<file path="config.mk">
export PLATFORM = asap7
export DESIGN_NAME = ccl_bank_reader
export DESIGN_NICKNAME = d
export VERILOG_FILES = /design/src/rtl/ccl_bank_reader.sv
export SDC_FILE = /design/constraint.sdc
export NUM_CORES = 1
export LEC_CHECK = 0
export BUFFER_PORTS_ARGS = -buffer_cell BUFx4_ASAP7_75t_R
export CAP_MARGIN = 20
export CORE_ASPECT_RATIO = 1.5
export CORE_UTILIZATION = 30
export CORNER = TC
export DETAILED_ROUTE_END_ITERATION = 16
export SKIP_LAST_GASP = 1
export SYNTH_ARGS = -nofsm -noshare
export SYNTH_HDL_FRONTEND = slang
export SYNTH_SLANG_ARGS = --single-unit
</file>
<file path="constraint.sdc">
# times in ps, capacitances in fF
create_clock -name clk -period 610 [get_ports clk]
set_input_delay 61 -clock clk [delete_from_list [all_inputs] [get_ports clk]]
set_output_delay 61 -clock clk [all_outputs]
set_load 1 [all_outputs]
</file>
<file path="src/rtl/ccl_bank_reader.sv">
// Read sequencer for the per-column CCL banks: walks one address window
// in every bank in parallel and streams clause indices per column.
// Ports: clk/rst, start/base_addr/num_entries/busy/done (controller),
// raddr/ren/col_clause_idx_data (bank array), idx_valid/idx_data/idx_ready (PE columns).
module ccl_bank_reader #(
  parameter int N_PE_COL       = 5,
  parameter int DEPTH_CCL_BANK = 4096,
  parameter int FIFO_DEPTH     = 4,
  localparam int AW = $clog2(DEPTH_CCL_BANK)
) (
  input  logic                    clk,
  input  logic                    rst,
  input  logic                    start,
  input  logic [AW-1:0]           base_addr,
  input  logic [AW:0]             num_entries,
  output logic                    busy,
  output logic                    done,
  output logic [N_PE_COL*AW-1:0]  raddr_col_clause_idx_bank,
  output logic [N_PE_COL-1:0]     ren_col_clause_idx_bank,
  input  logic [N_PE_COL*5-1:0]   col_clause_idx_data,
  output logic [N_PE_COL-1:0]     idx_valid,
  output logic [N_PE_COL*5-1:0]   idx_data,
  input  logic [N_PE_COL-1:0]     idx_ready
);

  localparam int PW = (FIFO_DEPTH > 1) ? $clog2(FIFO_DEPTH) : 1;
  localparam int OW = $clog2(FIFO_DEPTH + 1);

  typedef enum logic [1:0] {IDLE, RUN, DONE} state_t;

  state_t state, state_nxt;
  logic [N_PE_COL-1:0] fin;
  logic run, load;

  assign run  = (state == RUN);
  assign load = (state == IDLE) && start;

  always_ff @(posedge clk or posedge rst) begin
    if (rst) state <= IDLE;
    else     state <= state_nxt;
  end

  always_comb begin
    state_nxt = state;
    unique case (state)
      IDLE:    if (start) state_nxt = RUN;
      RUN:     if (&fin) state_nxt = DONE;
      DONE:    state_nxt = IDLE;
      default: state_nxt = IDLE;
    endcase
  end

  always_comb begin
    busy = (state != IDLE);
    done = (state == DONE);
  end

  for (genvar c = 0; c < N_PE_COL; c++) begin : g_col
    logic [AW:0]    cnt;
    logic [AW-1:0]  addr;
    logic           infl;
    logic [4:0]     mem [FIFO_DEPTH];
    logic [PW-1:0]  wp, rp;
    logic [OW-1:0]  occ;
    logic           ren, pop, credit;

    assign pop = (occ != '0) && idx_ready[c];
    // Credit counts the read in flight and frees the slot popped this cycle.
    assign credit = (int'(occ) + int'(infl)) < (FIFO_DEPTH + int'(pop));
    assign ren = run && (cnt != '0) && credit;
    // Column is drained once nothing remains to issue, receive or pop.
    assign fin[c] = (cnt == '0) && !infl && (occ == OW'(pop));

    always_ff @(posedge clk or posedge rst) begin
      if (rst) begin
        cnt  <= '0;
        addr <= '0;
        infl <= 1'b0;
        wp   <= '0;
        rp   <= '0;
        occ  <= '0;
      end else begin
        infl <= ren;
        if (load) begin
          cnt  <= num_entries;
          addr <= base_addr;
        end else if (ren) begin
          cnt  <= cnt - 1'b1;
          addr <= (addr == AW'(DEPTH_CCL_BANK - 1)) ? '0 : addr + 1'b1;
        end
        if (infl)
          wp <= (wp == PW'(FIFO_DEPTH - 1)) ? '0 : wp + 1'b1;
        if (pop)
          rp <= (rp == PW'(FIFO_DEPTH - 1)) ? '0 : rp + 1'b1;
        occ <= occ + OW'(infl) - OW'(pop);
      end
    end

    always_ff @(posedge clk) begin
      if (infl) mem[wp] <= col_clause_idx_data[c*5 +: 5];
    end

    assign ren_col_clause_idx_bank[c] = ren;
    assign raddr_col_clause_idx_bank[c*AW +: AW] = ren ? addr : '0;
    assign idx_valid[c] = (occ != '0);
    assign idx_data[c*5 +: 5] = (occ != '0) ? mem[rp] : 5'd0;
  end

endmodule

</file>
==> results of run 1 <==
## cell families after synthesis
group	count (synthesis)	share of synthesized area
AO/OA/AOI/OAI	351	0.1824
XOR/XNOR	97	0.07182
adder cells (fa/ha/maj)	5	0.004707
buffers and inverters	229	0.06025
flip-flops	267	0.4265
other	1	0.0002017
AND/OR/NAND/NOR	579	0.2542
## how the worst min path moves through the flow
stage / to
floorplan: g_col[4].cnt[12]
global placement: g_col[4].mem[3][3]
detailed placement: g_col[2].mem[3][3]
CTS: g_col[3].mem[1][0]
global route: g_col[3].mem[0][1]
finish: g_col[3].mem[0][1]
## worst register-to-register path, stage delays in order, from the launching register on
cell and delay (ps):
DFFASRHQNx1 75, AND4x1 66, NAND3x1 24, OAI21x1 86
INVx2 97, NAND2x1 53, AO221x1 35
## cell type report
type / instances / area (sq um)
timing repair buffer: 182 / 18.09
inverter: 143 / 6.357
multi-input combinational: 1032 / 111.2
clock inverter: 8 / 1.473
fill: 3276 / 466.7
tie: 167 / 7.305
sequential: 267 / 92.47
tap: 242 / 7.057
clock buffer: 20 / 5.540
## report_power, final
group / internal [mW] / total [mW] / switching [mW] / leakage (nW)
sequential: 0.887 / 1.18 / 0.297 / 53.1
combinational: 0.872 / 1.49 / 0.613 / 119
clock: 0.200 / 0.398 / 0.198 / 9.69
total: 1.96 / 3.07 / 1.11 / 181
## synthesized netlist by cell type, types with 18 or more instances
cell and count:
NOR2x1 151, XNOR2x2 90, INVx1 139, OR3x1 45, OA21x2 57, OR4x1 18, DFFHQNx1 100, OR2x2 22
OA211x2 72, AO21x1 153, DFFASRHQNx1 167, AND4x1 48, AND3x1 77, AND2x2 59, AO31x2 26, NAND2x1 101
AND5x1 22, BUFx2 65
## flip-flops by register name (all words and copies together), names as in the netlist
register and flops:
g_col.cnt 65, g_col.mem 100, g_col.addr 60, g_col.wp 10, state 2, g_col.occ 15, g_col.infl 5, g_col.rp 10
## layer usage
layer | part of all wire | vias to the layer above | GRT usage
M5 | 0.032 | 0 | 0.01720
M6 | 0 | 0 | 0
M1 | - | 5611 | -
M2 | 0.38 | 8479 | 0.1505
M7 | 0 | - | 0
M4 | 0.063 | 82 | 0.01125
M3 | 0.53 | 627 | 0.1486
## what timing repair did
item                                    CTS  global route
hold endpoints to repair                 26            13
endpoints found under the setup margin    0             0
hold buffers                             13             8
## per-stage QoR
| stage | power [mW] | instance area (sq um) | utilization | instances | hold WS (ps) |
|---|---|---|---|---|---|
| floorplan | 2.384 | 224.1 | - | 1695 | 63.10 |
| global placement | 2.670 | 241.0 | 0.3365 | 2012 | 65.43 |
| detailed placement | 2.688 | 241.0 | 0.3365 | 2012 | 65.33 |
| CTS | 3.090 | 249.0 | 0.3476 | 2053 | 0.06062 |
| global route | 3.191 | 249.5 | 0.3484 | 2061 | 0.08055 |
| finish | 3.067 | 249.5 | 0.3484 | 2061 | 5.961 |
==> impl_metrics.env, run 1 <==
export IMPL_status="complete, no violations"
export IMPL_synth_flop_cell="DFFASRHQNx1"
export IMPL_gp_congestion=0.5230
export IMPL_hold_class="in2reg"
export IMPL_worstHoldPathCells=2
export IMPL_power_density_nw_per_um2=12290
export IMPL_m2_length_um=1831
export IMPL_initial_utilization=0.3027
export IMPL_r2r_end="g_col[1].addr[9]"
export IMPL_p_leak_nw=181.3
export IMPL_path_buf_inv=2
export IMPL_cts_buffers=16
export IMPL_drtIter0Drc=312
export IMPL_timing_rr_start="g_col[1].cnt[0]"
export IMPL_syn_instance_count=1529
export IMPL_slew_viol_final=0
export IMPL_htreeDepth=1
export IMPL_required_ps=549
export IMPL_critPathMaxStageDelay_ps=94
export IMPL_crit_path_end_kind="output pin"
export IMPL_crit_path_max_fanout=27
export IMPL_ioPinCount=155
export IMPL_setup_viol=0
export IMPL_clockBufferDepth=3
export IMPL_grt_max_degree=66
export IMPL_synth_area_leaders="DFFASRHQNx1, DFFHQNx1, XNOR2x2"
export IMPL_diodes=0
export IMPL_final_cell_mix="DFFASRHQNx1, TIEHIx1, BUFx4"
export IMPL_die_h_um=34.93
export IMPL_fin_ws_ps=34.58
export IMPL_grt_pass1_vias=13753
export IMPL_worst_pin_slew_ps=237.1
export IMPL_cap_violations=0
export IMPL_max_freq_mhz=1738
export IMPL_dpl_worst_slack_ps=130.1
export IMPL_fin_nets=1872
export IMPL_wl_m3_um=2541
export IMPL_hpwl_um=3550
export IMPL_grt_ovfl_total=0
export IMPL_synth_top_area_share=0.2920
export IMPL_coreArea_sq_um=716.3
export IMPL_ys_warn_count=1
export IMPL_area_growth_pct=15.09
export IMPL_grt_setup_unrepaired="false"
export IMPL_wl_um=4833
export IMPL_vias=14799
export IMPL_critPathArrivalTime_ps=514
export IMPL_syn_area_sq_um=216.8
export IMPL_critPathTopFamily="simple AND/OR/NAND/NOR gates"
export IMPL_synth_avg_cell_area_sq_um=0.1418
export IMPL_finalClockSkew_ps=9.555
export IMPL_row_count=121
export IMPL_path_cells="AND4x1, NAND3x1, OAI21x1, INVx2, AND2x2, BUFx4"
export IMPL_ant_nets=0
export IMPL_dr_pass1_iters=4
export IMPL_io_buffers=154
export IMPL_critPathCapture="raddr_col_clause_idx_bank[22]"
export IMPL_worst_hold_startpoint="col_clause_idx_data[16]"
export IMPL_startpoint_type="register"
export IMPL_tritoncts="done"
export IMPL_clk_latency_ps=88
export IMPL_timing_worst_setup_path_type="reg2out"
export IMPL_cts_resized_gates=0
export IMPL_post_cts_setup_buffers=0
export IMPL_routedWlPerCell_um=2.345
export IMPL_post_route_period_util=0.9433
export IMPL_grt_total_usage=0.06769
export IMPL_fp_dieW_um=23.95
export IMPL_r2r_slack_ps=157
export IMPL_seq_area_frac_synth=0.4265
export IMPL_path_clk_slew_ps=17
export IMPL_critPathSlowestCell="INVx2"
export IMPL_relSlewSlack=0.2590
export IMPL_via_per_inst=7.180
export IMPL_vdd_drop_max_uv=4274
export IMPL_setup_tns_ps=0
export IMPL_yosysTopAreaCell="DFFASRHQNx1"
export IMPL_grt_pass1_wl_um=7422
export IMPL_synth_seq_cells=267
export IMPL_period_needed_ps=575.4
export IMPL_hold_viol=0
export IMPL_synth_cell_types=38
export IMPL_drive_gt1_frac=0.3051
export IMPL_cts_sinks=267
export IMPL_post_route_drc_count=0
export IMPL_wl_m4_um=306
export IMPL_critPathLaunch="g_col[1].cnt[0]"
export IMPL_async_reset_ff_frac=0.6255
export IMPL_cts_root_buf="BUFx8"
export IMPL_rr_worst_depth=6
export IMPL_die_area_sq_um=836.5
export IMPL_critical_path_depth=6
Note: power is estimated with default switching activity, not from simulation.
==> inputs of run 2 (changes only) <==
--- a/config.mk
+++ b/config.mk
@@ -5,13 +5,16 @@
 export SDC_FILE = /design/constraint.sdc
 export NUM_CORES = 1
 export LEC_CHECK = 0
+export ABC_AREA = 1
 export BUFFER_PORTS_ARGS = -buffer_cell BUFx4_ASAP7_75t_R
 export CAP_MARGIN = 20
 export CORE_ASPECT_RATIO = 1.5
 export CORE_UTILIZATION = 30
 export CORNER = TC
 export DETAILED_ROUTE_END_ITERATION = 16
+export GPL_TIMING_DRIVEN = 0
 export SKIP_LAST_GASP = 1
 export SYNTH_ARGS = -nofsm -noshare
 export SYNTH_HDL_FRONTEND = slang
 export SYNTH_SLANG_ARGS = --single-unit
+export TNS_END_PERCENT = 20
==> impl_metrics.env, run 2 <==
export IMPL_yosysTopAreaCell="DFFASRHQNx1"
export IMPL_dr_pass1_iters=4
export IMPL_drive_gt1_frac=0.2811
export IMPL_whs_ps=2.498
export IMPL_intPower_mw=2.080
export IMPL_vdd_drop_max_uv=2755
export IMPL_diodes=0
export IMPL_rr_worst_depth=7
export IMPL_setup_viol=0
export IMPL_post_route_drc_count=0
export IMPL_ant_nets=0
export IMPL_initial_utilization=0.3039
export IMPL_grt_pass1_vias=14524
export IMPL_synth_top_area_share=0.2857
export IMPL_post_cts_setup_buffers=0
export IMPL_wl_m4_um=373
export IMPL_io_buffers=154
export IMPL_slew_viol_final=0
export IMPL_final_cell_mix="AO21x1, NOR2x1, DFFASRHQNx1, TIEHIx1, BUFx4"
export IMPL_swShare=0.3724
export IMPL_synthMostInstantiatedCell="AO21x1"
export IMPL_gp_congestion=0.5670
export IMPL_finish_utilization=0.3572
export IMPL_max_freq_mhz=1984
export IMPL_ioPinCount=155
export IMPL_required_ps=549
export IMPL_cap_violations=0
export IMPL_grt_pass1_wl_um=8031
export IMPL_final_common_cell="AO21x1"
export IMPL_m2_length_um=2018
export IMPL_status="complete, no violations"
export IMPL_dpl_worst_slack_ps=195.2
export IMPL_fin_nets=2081
export IMPL_fp_dieW_um=24.19
export IMPL_relSlewSlack=0.6283
export IMPL_cts_sinks=267
export IMPL_synth_avg_cell_area_sq_um=0.1328
export IMPL_ctsHoldBuffers=5
export IMPL_hold_class="in2reg"
export IMPL_p_seq_frac=0.332
export IMPL_crit_path_end_kind="output pin"
export IMPL_tritoncts="done"
export IMPL_clkPwrFrac=0.127
export IMPL_async_reset_ff_frac=0.6255
export IMPL_wl_um=5301
export IMPL_routedWlPerCell_um=2.333
export IMPL_hpwl_um=4030
export IMPL_die_area_sq_um=853.6
export IMPL_synth_cell_types=43
export IMPL_period_needed_ps=504.1
export IMPL_wl_m3_um=2810
export IMPL_finalClockSkew_ps=10.51
export IMPL_timing_worst_setup_path_type="reg2out"
export IMPL_grt_max_degree=55
export IMPL_htreeDepth=1
export IMPL_path_clk_slew_ps=20
export IMPL_clockBufferDepth=3
export IMPL_worst_pin_slew_ps=118.9
export IMPL_cts_buffers=16
export IMPL_fin_ws_ps=105.9
export IMPL_area_growth_pct=17.55
export IMPL_via_per_inst=6.871
export IMPL_synth_seq_cells=267
export IMPL_die_h_um=35.29
export IMPL_startpoint_type="register"
export IMPL_synth_flop_cell="DFFASRHQNx1"
export IMPL_p_leak_nw=204.2
export IMPL_coreArea_sq_um=729.3
export IMPL_switchingPower_mw=1.234
export IMPL_synth_common_cells="AO21x1, NOR2x1, DFFASRHQNx1, INVx1, AND2x2"
export IMPL_ys_warn_count=1
export IMPL_grt_total_usage=0.07376
export IMPL_clk_latency_ps=89
export IMPL_post_route_period_util=0.8264
export IMPL_critPathArrivalTime_ps=443
export IMPL_final_area_sq_um=260.5
export IMPL_seq_area_frac_synth=0.4173
export IMPL_detailed_place_area_sq_um=253.1
export IMPL_top_regs="g_col.mem (100), g_col.cnt (65), g_col.addr (60)"
export IMPL_vias=15611
export IMPL_largest_reg_flops=100
export IMPL_drtIter0Drc=275
export IMPL_grt_ovfl_total=0
export IMPL_row_count=122
export IMPL_pwr_share_comb=0.541
export IMPL_cts_resized_gates=0
export IMPL_crit_path_max_fanout=11
export IMPL_power_density_nw_per_um2=12720
export IMPL_syn_instance_count=1669
export IMPL_synth_area_leaders="DFFASRHQNx1, DFFHQNx1, AO21x1"
export IMPL_worstHoldPathCells=2
export IMPL_hold_viol=0
export IMPL_top_register="g_col.mem"
export IMPL_grt_setup_unrepaired="false"
export IMPL_cts_root_buf="BUFx8"
export IMPL_syn_area_sq_um=221.6
run 2: per-layer routing:
metal  share of wire  track usage
M2              0.38       0.1647
M3              0.53       0.1653
M4             0.070      0.01293
M5             0.019      0.01220
M6                 0            0
M7                 0   0.00006536
run 2: worst paths after layout:
kind / slack [ps] / startpoint / endpoint
min in group asynchronous: 10 / rst / g_col[2].wp[1]
worst max-delay path: 106 / g_col[2].occ[1] / raddr_col_clause_idx_bank[27]
max in group asynchronous: 458 / rst / g_col[1].addr[0]
worst min register to register: 56 / g_col[4].addr[3] / g_col[4].addr[3]
worst max register to register: 240 / state[0] / g_col[1].cnt[5]
worst min-delay path: 2 / col_clause_idx_data[17] / g_col[3].mem[0][2]
run 2: cell families (layout without fill, tap and decap cells):
family / count (synthesis) / after routing / share of synthesized area
flip-flops: 267 / 267 / 0.4173
adder cells (fa/ha/maj): 5 / 5 / 0.004606
AO/OA/AOI/OAI: 532 / 532 / 0.2342
other: 1 / 167 / 0.0001974
XOR/XNOR: 68 / 68 / 0.04921
buffers and inverters: 231 / 424 / 0.06053
AND/OR/NAND/NOR: 565 / 565 / 0.2340
run 2: layout make-up:
cell class	count	area [sq um]
Multi-Input combinational cell	1170	115.7
Clock buffer	21	6.299
Fill cell	3472	468.8
Timing Repair Buffer	165	17.61
Tie cell	167	7.305
Buffer	73	6.284
Inverter	158	7.173
Clock inverter	7	0.5686
Tap cell	244	7.115
Sequential cell	267	92.47
run 2: critical path: stages, from the launching register on:
cell and delay [ps]:
DFFASRHQNx1 85, AND2x2 35, OR3x1 30, BUFx6f 21, OA21x2 28, NOR2x2 23, BUFx3 36, BUFx2 39
AND2x2 28, BUFx4 23
run 2: through the flow:
stage	power [mW]	setup TNS (ps)	std cells
after floorplan	2.537	0	1835
after global placement	2.890	-15009	2233
after detailed placement	2.910	0	2236
after CTS	3.333	0	2269
after global routing	3.442	0	2272
final	3.314	0	2272
run 2: power by group through the flow:
stage	combinational (mW)	sequential, mW	clock (mW)
2_1_floorplan	1.45	1.09	0
3_3_place_gp	1.77	1.12	0
3_5_place_dp	1.79	1.12	0
4_1_cts	1.80	1.10	0.428
5_1_grt	1.88	1.12	0.442
6_report	1.79	1.10	0.421
==> inputs of run 3 (changes only) <==
==> constraint.sdc (replaced) <==
# times in ps, capacitances in fF
create_clock -name clk -period 492 [get_ports clk]
set_input_delay 49.2 -clock clk [delete_from_list [all_inputs] [get_ports clk]]
set_output_delay 49.2 -clock clk [all_outputs]
set_load 1 [all_outputs]
==> impl_metrics.env, run 3 (same netlist as run 2, synthesis figures left out) <==
export IMPL_grt_pass1_wl_um=8178
export IMPL_vdd_drop_max_uv=3352
export IMPL_wl_m4_um=413
export IMPL_cts_root_buf="BUFx8"
export IMPL_timing_worst_setup_path_type="reg2out"
export IMPL_area_growth_pct=18.76
export IMPL_crit_path_end_kind="output pin"
export IMPL_detailed_place_area_sq_um=252.6
export IMPL_dpl_worst_slack_ps=80.73
export IMPL_critPathSlowestCell="DFFASRHQNx1"
export IMPL_routedWlPerCell_um=2.323
export IMPL_final_common_cell="AO21x1"
export IMPL_final_cell_mix="AO21x1, NOR2x1, DFFASRHQNx1, TIEHIx1, BUFx4"
export IMPL_fp_dieW_um=24.19
export IMPL_drtIter0Drc=258
export IMPL_initial_utilization=0.3039
export IMPL_cpMostUsedCell="BUFx6f"
export IMPL_m2_length_um=1958
export IMPL_wl_m3_um=2837
export IMPL_fin_nets=2108
export IMPL_hpwl_um=4042
export IMPL_grt_setup_unrepaired="true"
export IMPL_ant_nets=0
export IMPL_path_buf_inv=4
export IMPL_final_cells=2300
export IMPL_largest_reg_flops=100
export IMPL_ioPinCount=155
export IMPL_final_area_sq_um=263.2
export IMPL_via_per_inst=6.860
export IMPL_hold_class="in2async"
export IMPL_cts_sinks=267
export IMPL_tritoncts="done"
export IMPL_cts_buffers=17
export IMPL_path_clk_slew_ps=17
export IMPL_hold_viol=0
export IMPL_critPathTopFamily="buffers and inverters"
export IMPL_die_h_um=35.29
export IMPL_post_route_drc_count=0
export IMPL_relSlewSlack=0.6200
export IMPL_cap_violations=0
export IMPL_io_buffers=154
export IMPL_grt_ovfl_total=0
export IMPL_finalClockSkew_ps=9.322
export IMPL_path_cells="AND3x1, BUFx6f, NOR2x2, AO21x1, NAND2x1, AOI21x1, BUFx6f, BUFx3, AND2x2, BUFx4"
export IMPL_gp_congestion=0.5637
export IMPL_wl_um=5344
export IMPL_p_leak_nw=206.6
export IMPL_required_ps=443
export IMPL_top_register="g_col.mem"
export IMPL_timing_rr_start="state[0]"
export IMPL_htreeDepth=1
export IMPL_r2r_slack_ps=130
export IMPL_post_route_period_util=0.9691
export IMPL_worst_pin_slew_ps=121.6
export IMPL_period_needed_ps=476.8
export IMPL_dr_pass1_iters=4
export IMPL_critPathArrivalTime_ps=428
export IMPL_vias=15778
export IMPL_slew_viol_final=0
export IMPL_clk_latency_ps=90
export IMPL_max_freq_mhz=2097
export IMPL_crit_path_max_fanout=11
export IMPL_r2r_end="g_col[4].addr[9]"
export IMPL_grt_max_degree=62
export IMPL_setup_viol=0
export IMPL_finish_utilization=0.3609
export IMPL_status="complete, no violations"
export IMPL_diodes=0
export IMPL_coreArea_sq_um=729.3
export IMPL_dp_cells=2235
export IMPL_die_area_sq_um=853.6
export IMPL_top_regs="g_col.mem (100), g_col.cnt (65), g_col.addr (60)"
export IMPL_row_count=122
export IMPL_fin_ws_ps=15.22
export IMPL_critPathLaunch="g_col[4].occ[1]"
export IMPL_drive_gt1_frac=0.2913
export IMPL_critPathMaxStageDelay_ps=77
export IMPL_rr_worst_depth=7
export IMPL_clockBufferDepth=3
export IMPL_startpoint_type="register"
export IMPL_grt_total_usage=0.07501
export IMPL_grt_pass1_vias=14949
export IMPL_power_density_nw_per_um2=15810
run 3: worst register-to-register path, stage by stage (launching register included):
cell	delay, ps
DFFASRHQNx1	75
NAND2x2	26
NOR2x2	31
INVx2	45
BUFx2	49
BUFx2	64
OAI21x1	33
AOI21x1	16
run 3: power by group:
part           switching (mW)  internal, mW
combinational            1.04          1.22
sequential              0.262          1.10
clock                   0.256         0.292
total                    1.55          2.61
run 3: cell type report:
| cell class | instances | area, sq um |
|---|---|---|
| fillers | 3417 | 466.1 |
| multi-input cells | 1170 | 115.7 |
| flip-flops and latches | 267 | 92.47 |
| repair buffers | 193 | 19.45 |
| tie cells | 167 | 7.305 |
| inverters | 158 | 7.188 |
| well taps | 244 | 7.115 |
| clock buffers | 23 | 6.503 |
| plain buffers | 71 | 6.167 |
| clock inverters | 7 | 1.298 |
run 3: worst max path at each step:
stage	endpoint	slack, ps	cells after the start
finish	raddr_col_clause_idx_bank[53]	15	10
global route	raddr_col_clause_idx_bank[57]	-0.3	10
CTS	raddr_col_clause_idx_bank[4]	-0.9	8
detailed placement	raddr_col_clause_idx_bank[33]	81	9
global placement	raddr_col_clause_idx_bank[32]	85	9
floorplan	raddr_col_clause_idx_bank[26]	150	8
run 3: repair_timing:
action                                 4_1_cts  5_1_grt
hold buffers                                26        0
resized for setup                            1        1
setup buffers                                1       10
endpoints found under the hold margin      148        0
setup endpoints to repair                   13       21
run 3: stage by stage:
| stage | power [mW] | setup TNS, ps | hold WS [ps] |
|---|---|---|---|
| after floorplan | 3.143 | 0 | 54.66 |
| after global placement | 3.586 | 0 | 56.05 |
| after detailed placement | 3.614 | 0 | 56.60 |
| after CTS | 4.166 | -1.018 | 1.221 |
| after global routing | 4.323 | -0.3186 | 1.794 |
| final | 4.160 | 0 | 3.613 |
run 3: per-layer routing:
| layer | GRT usage | share of wire |
|---|---|---|
| M7 | 0.0007190 | 0.0011 |
| M2 | 0.1628 | 0.37 |
| M3 | 0.1678 | 0.53 |
| M4 | 0.01583 | 0.077 |
| M5 | 0.01470 | 0.024 |
| M6 | 0 | 0 |
